File: src/rtl/i2s_rx_if.sv
// Stream/frame bundle between an I2S source, i2s_rx and the TDM transmitter.
// out_error exists only when I2S_RX_ERR_EN is defined.
interface i2s_rx_if #(
  parameter int unsigned G_BITS = 16
);
  logic              in_bclk;
  logic              in_lrclk;
  logic              in_din;
  logic [G_BITS-1:0] out_frame_1;
  logic [G_BITS-1:0] out_frame_2;
  logic              out_frame_strobe;
`ifdef I2S_RX_ERR_EN
  logic              out_error;

  modport slave (
    input  in_bclk, in_lrclk, in_din,
    output out_frame_1, out_frame_2, out_frame_strobe, out_error
  );
  modport master (
    output in_bclk, in_lrclk, in_din,
    input  out_frame_1, out_frame_2, out_frame_strobe, out_error
  );
`else
  modport slave (
    input  in_bclk, in_lrclk, in_din,
    output out_frame_1, out_frame_2, out_frame_strobe
  );
  modport master (
    output in_bclk, in_lrclk, in_din,
    input  out_frame_1, out_frame_2, out_frame_strobe
  );
`endif
endinterface

File: src/rtl/i2s_rx.sv
// I2S receiver oversampled in the mclk domain; emits each stereo pair with a one-cycle strobe.
// Optional sticky short-slot / missing-left flag when I2S_RX_ERR_EN is defined.
module i2s_rx #(
  parameter int unsigned G_BITS = 16
) (
  input logic     in_mclk,
  input logic     in_reset_n,
  i2s_rx_if.slave bus
);

  localparam int unsigned       CNT_W   = $clog2(G_BITS + 1);
  localparam logic [CNT_W-1:0]  CNT_MAX = CNT_W'(G_BITS);
  localparam logic [G_BITS-1:0] MSB_ONE = {1'b1, {(G_BITS-1){1'b0}}};

  logic [1:0]        bclk_sync_q, lr_sync_q, din_sync_q;
  logic              bclk_prev_q;
  logic [G_BITS-1:0] word_q, word_d;
  logic [CNT_W-1:0]  cnt_q, cnt_d;
  logic              lr_prev_q, lr_prev_d;
  logic              aligned_q, aligned_d;
  logic              have_left_q, have_left_d;
  logic [G_BITS-1:0] left_hold_q, left_hold_d;
  logic [G_BITS-1:0] right_hold_q, right_hold_d;
  logic              pend_q, pend_d;
  logic [G_BITS-1:0] frame_1_q, frame_1_d;
  logic [G_BITS-1:0] frame_2_q, frame_2_d;
  logic              strobe_q, strobe_d;

  logic              edge_c, lr_s_c, din_s_c;
  logic [G_BITS-1:0] mask_c, word_bit_c;
  logic [CNT_W-1:0]  cnt_inc_c;

  assign edge_c     = bclk_sync_q[1] & ~bclk_prev_q;
  assign lr_s_c     = lr_sync_q[1];
  assign din_s_c    = din_sync_q[1];
  // Shifting past the last slot bit yields an empty mask, which truncates long slots.
  assign mask_c     = MSB_ONE >> cnt_q;
  assign word_bit_c = din_s_c ? (word_q | mask_c) : word_q;
  assign cnt_inc_c  = (cnt_q == CNT_MAX) ? cnt_q : cnt_q + CNT_W'(1);

`ifdef I2S_RX_ERR_EN
  logic err_q, err_d;
  logic short_c;
  assign short_c = (cnt_inc_c < CNT_MAX);
`endif

  // Bit capture, slot-end handling and output staging.
  always_comb begin
    word_d       = word_q;
    cnt_d        = cnt_q;
    lr_prev_d    = lr_prev_q;
    aligned_d    = aligned_q;
    have_left_d  = have_left_q;
    left_hold_d  = left_hold_q;
    right_hold_d = right_hold_q;
    pend_d       = 1'b0;
    frame_1_d    = frame_1_q;
    frame_2_d    = frame_2_q;
    strobe_d     = 1'b0;
`ifdef I2S_RX_ERR_EN
    err_d        = err_q;
`endif

    if (pend_q) begin
      frame_1_d = left_hold_q;
      frame_2_d = right_hold_q;
      strobe_d  = 1'b1;
    end

    if (edge_c) begin
      if (lr_s_c != lr_prev_q) begin
        // The bit just sampled closes the slot of channel lr_prev_q.
        if (!aligned_q) begin
          aligned_d = 1'b1;
        end else if (!lr_prev_q) begin
          left_hold_d = word_bit_c;
          have_left_d = 1'b1;
        end else if (have_left_q) begin
          right_hold_d = word_bit_c;
          pend_d       = 1'b1;
          have_left_d  = 1'b0;
        end
`ifdef I2S_RX_ERR_EN
        if (aligned_q && (short_c || (lr_prev_q && !have_left_q))) begin
          err_d = 1'b1;
        end
`endif
        word_d    = '0;
        cnt_d     = '0;
        lr_prev_d = lr_s_c;
      end else begin
        word_d = word_bit_c;
        cnt_d  = cnt_inc_c;
      end
    end
  end

  always_ff @(posedge in_mclk or negedge in_reset_n) begin
    if (!in_reset_n) begin
      bclk_sync_q  <= '0;
      lr_sync_q    <= '0;
      din_sync_q   <= '0;
      bclk_prev_q  <= 1'b0;
      word_q       <= '0;
      cnt_q        <= '0;
      lr_prev_q    <= 1'b0;
      aligned_q    <= 1'b0;
      have_left_q  <= 1'b0;
      left_hold_q  <= '0;
      right_hold_q <= '0;
      pend_q       <= 1'b0;
      frame_1_q    <= '0;
      frame_2_q    <= '0;
      strobe_q     <= 1'b0;
`ifdef I2S_RX_ERR_EN
      err_q        <= 1'b0;
`endif
    end else begin
      bclk_sync_q  <= {bclk_sync_q[0], bus.in_bclk};
      lr_sync_q    <= {lr_sync_q[0], bus.in_lrclk};
      din_sync_q   <= {din_sync_q[0], bus.in_din};
      bclk_prev_q  <= bclk_sync_q[1];
      word_q       <= word_d;
      cnt_q        <= cnt_d;
      lr_prev_q    <= lr_prev_d;
      aligned_q    <= aligned_d;
      have_left_q  <= have_left_d;
      left_hold_q  <= left_hold_d;
      right_hold_q <= right_hold_d;
      pend_q       <= pend_d;
      frame_1_q    <= frame_1_d;
      frame_2_q    <= frame_2_d;
      strobe_q     <= strobe_d;
`ifdef I2S_RX_ERR_EN
      err_q        <= err_d;
`endif
    end
  end

  assign bus.out_frame_1      = frame_1_q;
  assign bus.out_frame_2      = frame_2_q;
  assign bus.out_frame_strobe = strobe_q;
`ifdef I2S_RX_ERR_EN
  assign bus.out_error        = err_q;
`endif

endmodule

File: src/flat_wrapper.sv
// flat-port wrapper written by rule: the top's interface ports become plain ports
module i2s_rx_flat 
#(
  parameter int unsigned G_BITS = 16
)
  (in_mclk, in_reset_n, bus_in_bclk, bus_in_lrclk, bus_in_din, bus_out_frame_1, bus_out_frame_2, bus_out_frame_strobe);
  i2s_rx_if #(.G_BITS(G_BITS)) bus_i ();
  input logic in_mclk;
  input logic in_reset_n;
  input wire logic [$bits(bus_i.in_bclk)-1:0] bus_in_bclk;
  input wire logic [$bits(bus_i.in_lrclk)-1:0] bus_in_lrclk;
  input wire logic [$bits(bus_i.in_din)-1:0] bus_in_din;
  output wire logic [$bits(bus_i.out_frame_1)-1:0] bus_out_frame_1;
  output wire logic [$bits(bus_i.out_frame_2)-1:0] bus_out_frame_2;
  output wire logic [$bits(bus_i.out_frame_strobe)-1:0] bus_out_frame_strobe;
  assign bus_i.in_bclk = bus_in_bclk;
  assign bus_i.in_lrclk = bus_in_lrclk;
  assign bus_i.in_din = bus_in_din;
  assign bus_out_frame_1 = bus_i.out_frame_1;
  assign bus_out_frame_2 = bus_i.out_frame_2;
  assign bus_out_frame_strobe = bus_i.out_frame_strobe;
  i2s_rx #(.G_BITS(G_BITS)) u_core (.in_mclk(in_mclk), .in_reset_n(in_reset_n), .bus(bus_i));
endmodule
File: config.mk
export PLATFORM = asap7
export DESIGN_NAME = i2s_rx_flat
export DESIGN_NICKNAME = d
export VERILOG_FILES = /design/src/rtl/i2s_rx_if.sv /design/src/rtl/i2s_rx.sv /design/src/flat_wrapper.sv
export SDC_FILE = /design/constraint.sdc
export NUM_CORES = 1
export LEC_CHECK = 0
export BUFFER_PORTS_ARGS = -buffer_cell BUFx2_ASAP7_75t_R
export CORE_MARGIN = 1
export CORE_UTILIZATION = 54
export CORNER = TC
export DETAILED_ROUTE_END_ITERATION = 16
export GPL_ROUTABILITY_DRIVEN = 0
export PLACE_DENSITY = 0.74
export SLEW_MARGIN = 5
export SYNTH_ARGS = -nofsm -noshare
export SYNTH_HDL_FRONTEND = slang
export SYNTH_SLANG_ARGS = --single-unit
File: constraint.sdc
# times in ps, capacitances in fF
create_clock -name in_mclk -period 230 [get_ports in_mclk]
set_input_delay 23 -clock in_mclk [delete_from_list [all_inputs] [get_ports in_mclk]]
set_output_delay 23 -clock in_mclk [all_outputs]
set_load 10 [all_outputs]
==> flow_metrics.env, run 1 <==
export IMPL_routed_wl_mm=1.09
export IMPL_port_buffers=37
export IMPL_tightestPinTransition_ps=164
export IMPL_hold_viol=0
export IMPL_cts_made_buffers=9
export IMPL_power_density_nw_per_um2=25300
export IMPL_fin_worst_skew_ps=4.23
export IMPL_drive_gt1_share_pct=35.8
export IMPL_total_power_uw=1990
export IMPL_m2Wirelength_um=411
export IMPL_timing_final_ws_setup_ps=-12.3
export IMPL_cts_sink_count=97
export IMPL_crit_arrival_ps=291
export IMPL_grt_ovfl_total=0
export IMPL_place_hpwl_um=759
export IMPL_num_vias=4102
export IMPL_clk_pin_slew_ps=28
export IMPL_synthTopCellsByArea="DFFASRHQNx1 (59%), OA21x2 (10%), NAND2x1 (9.0%)"
export IMPL_start_util_pct=55.5
export IMPL_ir_worst_vdd_mv=14.3
export IMPL_dp_cells=618
export IMPL_synth_adder_area_share_pct=0
export IMPL_grt_first_pass_wirelength_mm=1.78
export IMPL_drv_cap=0
export IMPL_num_nets_final=581
export IMPL_yosys_warnings=1
export IMPL_hold_path_class="in -> async"
export IMPL_drt_iter0_drc=138
export IMPL_clkLatencyLatePin_ps=65
export IMPL_area_growth_synth_to_final_pct=25.3
export IMPL_ctsLongestPathBuffers=2
export IMPL_yosysSeqAreaShare_pct=58.5
export IMPL_synth_simple_area_share_pct=17.1
export IMPL_die_x_um=12.8
export IMPL_yosys_area_share_xor_xnor_pct=0.510
export IMPL_finalSetupViolCount=31
export IMPL_core_um2=113
export IMPL_die_area_um2=164
export IMPL_n_fill_cell=589
export IMPL_cp_end_kind="register"
export IMPL_crit_type="reg -> reg"
export IMPL_ys_async_sr_fraction_pct=100
export IMPL_ys_ff_latch=97
export IMPL_viasPerCell=6.22
export IMPL_syn_area_per_cell_um2=0.161
export IMPL_synth_largest_area_cell="DFFASRHQNx1"
export IMPL_yosysTopAreaCellShare_pct=58.5
export IMPL_wl_m3_um=546
export IMPL_synth_compound_area_share_pct=17.5
export IMPL_synth_area_um2=62.8
export IMPL_cp_data_required_time_ps=278
export IMPL_fin_crit_ps=242
export IMPL_synth_cell_types=27
export IMPL_p_leak_uw=0.0555
export IMPL_critPathMaxFanout=6
export IMPL_synth_comb_area_leader="compound AO/OA/AOI/OAI gates"
export IMPL_io_pins=38
export IMPL_status="finished with violations"
export IMPL_grt_pass1_vias=3703
export IMPL_post_route_period_util_pct=105
export IMPL_ys_flop_type="DFFASRHQNx1"
export IMPL_grt_max_degree=37
export IMPL_failed_checks="negative setup slack"
export IMPL_synth_cells=390
export IMPL_crit_path_start_kind="register"
export IMPL_first_pass_iters=3
export IMPL_chipHeight_um=12.8
export IMPL_relSlewSlack_pct=48.9
export IMPL_max_freq_ghz=4.13
export IMPL_ant_nets=0
export IMPL_drc=0
export IMPL_hold_slack_ps=2.37
export IMPL_slew_violations=0
export IMPL_grt_use_total_pct=8.33
export IMPL_rsz0062_at_grt="true"
export IMPL_cts_tree="done"
export IMPL_instances_no_fill=659
export IMPL_h_tree_depth=3
export IMPL_rows=39
export IMPL_cts_root_buf="BUFx4"
export IMPL_antenna_cells=0
export IMPL_wire_per_inst_um=1.65
export IMPL_wl_m4_um=98
power breakdown:
| part | total [uW] | internal [uW] | switching, uW | leakage [uW] |
|---|---|---|---|---|
| Combinational | 898 | 338 | 559 | 0.0373 |
| Sequential | 827 | 703 | 124 | 0.0164 |
| Clock | 264 | 102 | 162 | 0.00183 |
| Total | 1990 | 1140 | 845 | 0.0555 |
final timing paths:
kind,start,endpoint,slack [ps],depth (start not counted)
min in group in_mclk,bus_in_din,u_core.din_sync_q[0]$_DFF_PN0_,5,4
setup / recovery,u_core.have_left_q$_DFFE_PN0P_,u_core.right_hold_q[3]$_DFFE_PN0P_,-12,5
hold / removal,in_reset_n,u_core.bus.out_frame_2[7]$_DFFE_PN0P_,2,4
setup reg to reg,u_core.have_left_q$_DFFE_PN0P_,u_core.right_hold_q[3]$_DFFE_PN0P_,-12,5
hold reg to reg,u_core.bclk_sync_q[0]$_DFF_PN0_,u_core.bclk_sync_q[1]$_DFF_PN0_,46,1
max in group asynchronous,in_reset_n,u_core.cnt_q[4]$_DFFE_PN0P_,152,4
routing by layer:
layer / global-route usage, % / up-vias / share of wire (%)
M6: 0 / 0 / 0
M4: 2.28 / 33 / 9.0
M3: 16.1 / 194 / 50
M7: 0 / - / 0
M5: 2.96 / 0 / 2.7
M2: 19.9 / 2330 / 38
M1: - / 1545 / -
through the flow:
step | TNS, ps | setup slack [ps] | utilization (%) | instance area [um^2]
6_report | -243 | -12.3 | 69.6 | 78.7
5_1_grt | -443 | -18.1 | 69.6 | 78.7
4_1_cts | -241 | -13.1 | 68.2 | 77.2
3_5_place_dp | -128 | -12.3 | 65.3 | 73.8
3_3_place_gp | -77.0 | -7.03 | 65.3 | 73.8
2_1_floorplan | -61.9 | -11.9 | - | 67.2
state kept, by name, indices dropped and copies added, names as in the netlist, 2 cells and up:
signal                  count
u_core.right_hold_q        16
u_core.left_hold_q         16
u_core.bus.out_frame_1     16
u_core.bclk_sync_q          2
u_core.cnt_q                5
u_core.lr_sync_q            2
u_core.bus.out_frame_2     16
u_core.din_sync_q           2
u_core.word_q              16
synthesized netlist by cell type, drive strengths merged (6+ instances only):
cell type   n
AND3        7
AOI21      18
BUF        20
DFFASRHQN  97
INV        48
NAND2      65
NOR2        6
OA21       64
OAI21      15
OR2         6
OR3        17
OR4        10
kinds of logic (layout without fill, tap and decap cells):
| group | count (synthesis) | after routing |
|---|---|---|
| AND/OR/NAND/NOR | 119 | 119 |
| AO/OA/AOI/OAI | 103 | 103 |
| flip-flops | 97 | 97 |
| buffers and inverters | 68 | 163 |
| XOR/XNOR | 2 | 2 |
| other | 1 | 97 |
critical path, stage by stage (launching register included):
cell and delay [ps]:
DFFASRHQNx1 64, OR2x2 27, OR5x2 66, BUFx6f 30, NAND2x1 13, OA21x2 24
cell type report:
type | instances | area [um^2] | share of cell area (%)
flip-flops and latches | 97 | 36.8 | 46.7
multi-input cells | 224 | 22.8 | 29.0
repair buffers | 99 | 8.88 | 11.3
tie cells | 97 | 4.24 | 5.39
well taps | 78 | 2.27 | 2.89
inverters | 48 | 2.16 | 2.74
clock buffers | 12 | 1.24 | 1.57
clock inverters | 4 | 0.335 | 0.426
repair_timing:
action | CTS | global route
pin swaps | 3 | 9
gates cloned | 4 | 1
setup buffers | 4 | 4
gates resized for setup | 5 | 19
hold endpoints to repair | 39 | 0
endpoints found under the setup margin | 40 | 49
hold buffers | 12 | 0
cells in the final DEF, fill, tap and decap left out, drive strengths merged:
master     netlist  layout
TIEHI            1      97
OR5              4       4
AND5             1       1
AOI21           18      18
NAND2           65      65
OAI21           15      15
NOR2             6       6
BUF             20     111
XOR2             1       1
OR4             10      10
AND4             1       1
OA21            64      64
OR3             17      17
INV             48      52
AOI22            1       1
XNOR2            1       1
DFFASRHQN       97      97
OR2              6       6
OA211            1       1
AND3             7       7
AO21             4       4
AND2             2       2
(Power assumes the default switching activity.)
==> run 2: changes to the inputs <==
--- a/config.mk
+++ b/config.mk
@@ -7,11 +7,13 @@
 export LEC_CHECK = 0
 export BUFFER_PORTS_ARGS = -buffer_cell BUFx2_ASAP7_75t_R
 export CORE_MARGIN = 1
-export CORE_UTILIZATION = 54
+export CORE_UTILIZATION = 56
 export CORNER = TC
+export CTS_BUF_LIST = BUFx4_ASAP7_75t_R BUFx8_ASAP7_75t_R
 export DETAILED_ROUTE_END_ITERATION = 16
 export GPL_ROUTABILITY_DRIVEN = 0
-export PLACE_DENSITY = 0.74
+export HOLD_SLACK_MARGIN = 8.0
+export PLACE_DENSITY = 0.76
 export SLEW_MARGIN = 5
 export SYNTH_ARGS = -nofsm -noshare
 export SYNTH_HDL_FRONTEND = slang
==> run 2 against run 1 <==
  * The flow still finishes with violations (negative setup slack)
  * Worst setup slack improved by 1.1 ps
  * Via count rose by 1.9%
  * Clock power rose by 5%
  * Clock skew rose by 0.62 ps
  * Die area fell by 3.0%
  * Count of clock-buffer cells in the layout did not move
  * Flip-flop and latch count did not move
  * Critical path depth rose by 1
  * Combinational power rose by 0.8%
  * Critical path type unchanged
  * Largest power group unchanged
==> flow_metrics.env, run 2 (synthesis gave the netlist of run 1 again) <==
export IMPL_failed_checks="negative setup slack"
export IMPL_grt_ovfl_total=0
export IMPL_mostFrequentLayoutCells="DFFASRHQNx1 (97), TIEHIx1 (97), OA21x2 (64)"
export IMPL_grt_max_degree=28
export IMPL_fin_worst_skew_ps=4.85
export IMPL_clk_pin_slew_ps=28
export IMPL_pwr_share_clk_pct=13.8
export IMPL_num_vias=4179
export IMPL_critPathMaxStageDelay_ps=65
export IMPL_hold_viol=0
export IMPL_relSlewSlack_pct=62.9
export IMPL_grt_use_total_pct=8.49
export IMPL_ctsLongestPathBuffers=2
export IMPL_drv_cap=0
export IMPL_tightestPinTransition_ps=119
export IMPL_viasPerCell=6.30
export IMPL_cp_end_kind="register"
export IMPL_switching_share_pct=42.3
export IMPL_path_cells="BUFx3 > OR5x1 > BUFx3 > BUFx6f > BUFx6f > OA21x2"
export IMPL_first_pass_iters=4
export IMPL_area_growth_synth_to_final_pct=26.7
export IMPL_cts_sink_count=97
export IMPL_power_density_nw_per_um2=25100
export IMPL_h_tree_depth=3
export IMPL_pwr_share_comb_pct=45.2
export IMPL_routed_wl_mm=1.12
export IMPL_die_x_um=12.6
export IMPL_cts_root_buf="BUFx4"
export IMPL_finalSetupViolCount=33
export IMPL_drt_iter0_drc=139
export IMPL_post_route_period_util_pct=105
export IMPL_antenna_cells=0
export IMPL_clkLatencyLatePin_ps=65
export IMPL_p_int_uw=1160
export IMPL_rows=38
export IMPL_slew_violations=0
export IMPL_chipHeight_um=12.6
export IMPL_hold_slack_ps=22.3
export IMPL_cts_tree="done"
export IMPL_core_um2=108
export IMPL_cts_made_buffers=9
export IMPL_slowest_stage="DFFASRHQNx1"
export IMPL_crit_type="reg -> reg"
export IMPL_crit_path_start_kind="register"
export IMPL_ant_nets=0
export IMPL_drive_gt1_share_pct=35.6
export IMPL_ir_worst_vdd_mv=12.6
export IMPL_n_fill_cell=545
export IMPL_crit_arrival_ps=302
export IMPL_critPathMaxFanout=8
export IMPL_io_pins=38
export IMPL_wire_per_inst_um=1.68
export IMPL_place_hpwl_um=790
export IMPL_die_area_um2=159
export IMPL_port_buffers=37
export IMPL_grt_pass1_vias=3800
export IMPL_num_nets_final=587
export IMPL_timing_final_ws_setup_ps=-11.2
export IMPL_power_switching_uw=846
export IMPL_drc=0
export IMPL_start_util_pct=58.2
export IMPL_status="finished with violations"
export IMPL_sequentialPowerShare_pct=41.0
export IMPL_total_power_uw=2000
export IMPL_hold_path_class="in -> reg"
export IMPL_grt_first_pass_wirelength_mm=1.79
export IMPL_max_freq_ghz=4.15
export IMPL_multi_input_area_um2=22.6
export IMPL_cp_data_required_time_ps=291
export IMPL_regArea_um2=36.8
export IMPL_p_leak_uw=0.0580
export IMPL_fin_crit_ps=241
export IMPL_rsz0062_at_grt="true"
[run 2: worst paths after layout]
path,startpoint,end,slack [ps],cells past startpoint
min in group asynchronous,in_reset_n,u_core.right_hold_q[9]$_DFFE_PN0P_,23,5
worst max-delay path,u_core.lr_sync_q[1]$_DFF_PN0_,u_core.left_hold_q[6]$_DFFE_PN0P_,-11,6
worst max register to register,u_core.lr_sync_q[1]$_DFF_PN0_,u_core.left_hold_q[6]$_DFFE_PN0P_,-11,6
max in group asynchronous,in_reset_n,u_core.bus.out_frame_2[13]$_DFFE_PN0P_,152,5
worst min register to register,u_core.bclk_sync_q[0]$_DFF_PN0_,u_core.bclk_sync_q[1]$_DFF_PN0_,47,1
worst min-delay path,bus_in_din,u_core.din_sync_q[0]$_DFF_PN0_,22,5
[run 2: power groups by stage]
stage	Sequential (uW)	Clock, uW	Combinational, uW
after floorplan	819	0	708
after global routing	831	294	935
after global placement	834	0	867
after CTS	822	278	887
final	821	276	905
after detailed placement	837	0	877
[run 2: what timing repair did]
action / in CTS / in global routing
setup buffers: 2 / 8
gates resized for setup: 5 / 19
endpoints found under the hold margin: 29 / 0
gates cloned: 1 / 1
endpoints found under the setup margin: 43 / 49
hold buffers: 16 / 0
pin swaps: 1 / 10
[run 2: final cells by class]
class,instances,share of cell area (%)
flip-flops and latches,97,46.2
inverters,48,2.73
clock buffers,12,1.72
multi-input cells,224,28.3
clock inverters,4,0.403
repair buffers,105,12.5
well taps,76,2.78
tie cells,97,5.33
[run 2: critical path, delay by kind of cell (launching register included)]
family                 cells  cell delay (ps)
buffers and inverters      4               92
flip-flops                 1               65
AND/OR/NAND/NOR            1               54
AO/OA/AOI/OAI              1               23
[run 2: through the flow]
step                setup slack (ps)  cell area (um^2)  util [%]  TNS (ps)  std cells
floorplan                      -11.9              67.2         -     -61.9        486
global placement               -8.67              74.3      68.8      -146        619
detailed placement             -16.4              74.3      68.8      -224        619
CTS                            -8.84              77.7      71.9      -162        654
global route                   -17.2              79.6      73.7      -481        663
finish                         -11.2              79.6      73.7      -208        663
[run 2: per-layer routing]
layer | up-vias | track usage [%] | wire length, um
M3 | 216 | 17.1 | 578
M7 | - | 0 | 0
M5 | 0 | 2.42 | 25
M6 | 0 | 0 | 0
M4 | 31 | 2.34 | 104
M2 | 2375 | 19.9 | 409
M1 | 1557 | - | -
==> run 3: changes to the inputs <==
--- a/config.mk
+++ b/config.mk
@@ -7,13 +7,13 @@
 export LEC_CHECK = 0
 export BUFFER_PORTS_ARGS = -buffer_cell BUFx2_ASAP7_75t_R
 export CORE_MARGIN = 1
-export CORE_UTILIZATION = 56
+export CORE_UTILIZATION = 62
 export CORNER = TC
 export CTS_BUF_LIST = BUFx4_ASAP7_75t_R BUFx8_ASAP7_75t_R
 export DETAILED_ROUTE_END_ITERATION = 16
 export GPL_ROUTABILITY_DRIVEN = 0
 export HOLD_SLACK_MARGIN = 8.0
-export PLACE_DENSITY = 0.76
+export PLACE_DENSITY = 0.8
 export SLEW_MARGIN = 5
 export SYNTH_ARGS = -nofsm -noshare
 export SYNTH_HDL_FRONTEND = slang
==> constraint.sdc (replaced) <==
# times in ps, capacitances in fF
create_clock -name in_mclk -period 240 [get_ports in_mclk]
set_input_delay 24 -clock in_mclk [delete_from_list [all_inputs] [get_ports in_mclk]]
set_output_delay 24 -clock in_mclk [all_outputs]
set_load 10 [all_outputs]
==> run 3 against run 2 <==
  * The run still ends with negative setup slack unresolved
  * Die area down 8.2%
  * Cell area down 3.1%
  * Clock power down 2%
  * Flip-flop and latch count unchanged
  * Total power down 5.6%
  * Clock skew up 0.15 ps
  * Non-clock buffer count down 15
  * Final cell count down 2.9%
  * Critical path type unchanged
  * Critical endpoint is now u_core.right_hold_q[3]$_DFFE_PN0P_
==> flow_metrics.env, run 3 (synthesis gave the netlist of run 1 again) <==
export IMPL_status="finished with violations"
export IMPL_failed_checks="negative setup slack"
export IMPL_num_nets_final=572
export IMPL_grt_pass1_vias=3584
export IMPL_viasPerCell=6.26
export IMPL_grt_use_total_pct=8.80
export IMPL_io_pins=38
export IMPL_clkLatencyLatePin_ps=65
export IMPL_start_util_pct=64.7
export IMPL_clk_pin_slew_ps=29
export IMPL_instances_no_fill=644
export IMPL_rows=36
export IMPL_cp_end_kind="register"
export IMPL_drc=0
export IMPL_h_tree_depth=3
export IMPL_die_x_um=12.1
export IMPL_num_vias=4033
export IMPL_ir_worst_vdd_mv=11.8
export IMPL_relSlewSlack_pct=59.1
export IMPL_n_fill_cell=494
export IMPL_p_leak_uw=0.0525
export IMPL_slew_violations=0
export IMPL_rsz0062_at_grt="true"
export IMPL_fin_tns_setup_ps=-28.4
export IMPL_fin_worst_skew_ps=5.00
export IMPL_timing_final_ws_setup_ps=-3.21
export IMPL_power_density_nw_per_um2=24500
export IMPL_grt_max_degree=55
export IMPL_die_area_um2=146
export IMPL_core_um2=97.1
export IMPL_grt_ovfl_total=0
export IMPL_post_route_period_util_pct=101
export IMPL_area_growth_synth_to_final_pct=22.7
export IMPL_hold_viol=0
export IMPL_crit_arrival_ps=291
export IMPL_ant_nets=0
export IMPL_drive_gt1_share_pct=33.0
export IMPL_max_freq_ghz=4.11
export IMPL_first_pass_iters=4
export IMPL_pre_cts_slack_ps=-5.04
export IMPL_cts_tree="done"
export IMPL_critPathMaxFanout=13
export IMPL_mostFrequentLayoutCells="DFFASRHQNx1 (97), TIEHIx1 (97), NAND2x1 (64), OA21x2 (64), BUFx2 (52)"
export IMPL_cts_sink_count=97
export IMPL_path_cells="OR2x2 > OR5x1 > BUFx10 > NAND2x1 > OA21x2"
export IMPL_tightestPinTransition_ps=131
export IMPL_dp_cells=601
export IMPL_multi_input_area_um2=22.4
export IMPL_drv_cap=0
export IMPL_regArea_um2=36.8
export IMPL_wire_per_inst_um=1.62
export IMPL_routed_wl_mm=1.04
export IMPL_cts_root_buf="BUFx4"
export IMPL_chipHeight_um=12.1
export IMPL_hold_path_class="in -> async"
export IMPL_finalSetupViolCount=17
export IMPL_grt_first_pass_wirelength_mm=1.70
export IMPL_hold_slack_ps=12.6
export IMPL_port_buffers=37
export IMPL_drt_iter0_drc=155
export IMPL_cts_made_buffers=9
export IMPL_cp_data_required_time_ps=288
export IMPL_crit_type="reg -> reg"
export IMPL_critPathMaxStageDelay_ps=64
export IMPL_slowest_stage="DFFASRHQNx1"
export IMPL_crit_path_start_kind="register"
export IMPL_fin_crit_ps=243
export IMPL_place_hpwl_um=746
export IMPL_antenna_cells=0
export IMPL_ctsLongestPathBuffers=2
run 3: changes by cell type in the layout (fill, tap and decap cells not counted), moves of 2 or more:
cell / delta
NOR2x2: -4
NAND2x2: -2
INVx4: +2
BUFx3: -4
BUFx12f: -2
NAND2x1: +2
BUFx6f: -8
NOR2x1: +4
run 3: path summary, 6_finish.rpt:
check | from | to | slack, ps | cells after the start
worst max-delay path | u_core.have_left_q$_DFFE_PN0P_ | u_core.right_hold_q[3]$_DFFE_PN0P_ | -3 | 5
worst min-delay path | in_reset_n | u_core.bus.out_frame_1[6]$_DFFE_PN0P_ | 13 | 5
worst max register to register | u_core.have_left_q$_DFFE_PN0P_ | u_core.right_hold_q[3]$_DFFE_PN0P_ | -3 | 5
worst min register to register | u_core.lr_sync_q[0]$_DFF_PN0_ | u_core.lr_sync_q[1]$_DFF_PN0_ | 46 | 1
max in group asynchronous | in_reset_n | u_core.word_q[1]$_DFFE_PN0P_ | 162 | 6
min in group in_mclk | bus_in_lrclk | u_core.lr_sync_q[0]$_DFF_PN0_ | 22 | 5
run 3: per-layer routing:
layer / global-route usage [%] / vias up / routed length [um]
M1: - / 1527 / -
M2: 21.7 / 2253 / 411
M3: 17.4 / 224 / 517
M4: 1.93 / 29 / 93
M5: 2.41 / 0 / 22
M6: 0 / 0 / 0
M7: 0 / - / 0
run 3: stage by stage:
step,power [uW],utilization [%],instance area (um^2)
floorplan,1460,-,67.1
CTS,1890,78.4,76.2
global placement,1620,74.9,72.8
detailed placement,1620,74.9,72.8
global route,1940,79.4,77.1
finish,1890,79.4,77.1
run 3: layout make-up:
| type | count | area share [%] |
|---|---|---|
| clock buffer | 11 | 1.64 |
| clock inverter | 5 | 0.605 |
| inverter | 48 | 2.82 |
| multi-input combinational | 224 | 29.0 |
| sequential | 97 | 47.7 |
| tap | 72 | 2.72 |
| tie | 97 | 5.50 |
| timing repair buffer | 90 | 10.0 |
run 3: what timing repair did:
item / CTS / global route
setup endpoints to repair: 20 / 43
hold buffers: 16 / 0
gates resized for setup: 1 / 8
pin swaps: 1 / 2
endpoints found under the hold margin: 100 / 0
setup buffers: 4 / 6
gates cloned: 1 / 0
run 3: power breakdown:
group          total (uW)  switching, uW  internal, uW
Clock                 270            163           107
Sequential            789            115           673
Combinational         831            529           302
run 3: critical path: cells and delay by family (launching register included):
family,cells,cell delay (ps)
buffers and inverters,1,35
flip-flops,1,64
AND/OR/NAND/NOR,3,100
AO/OA/AOI/OAI,1,23
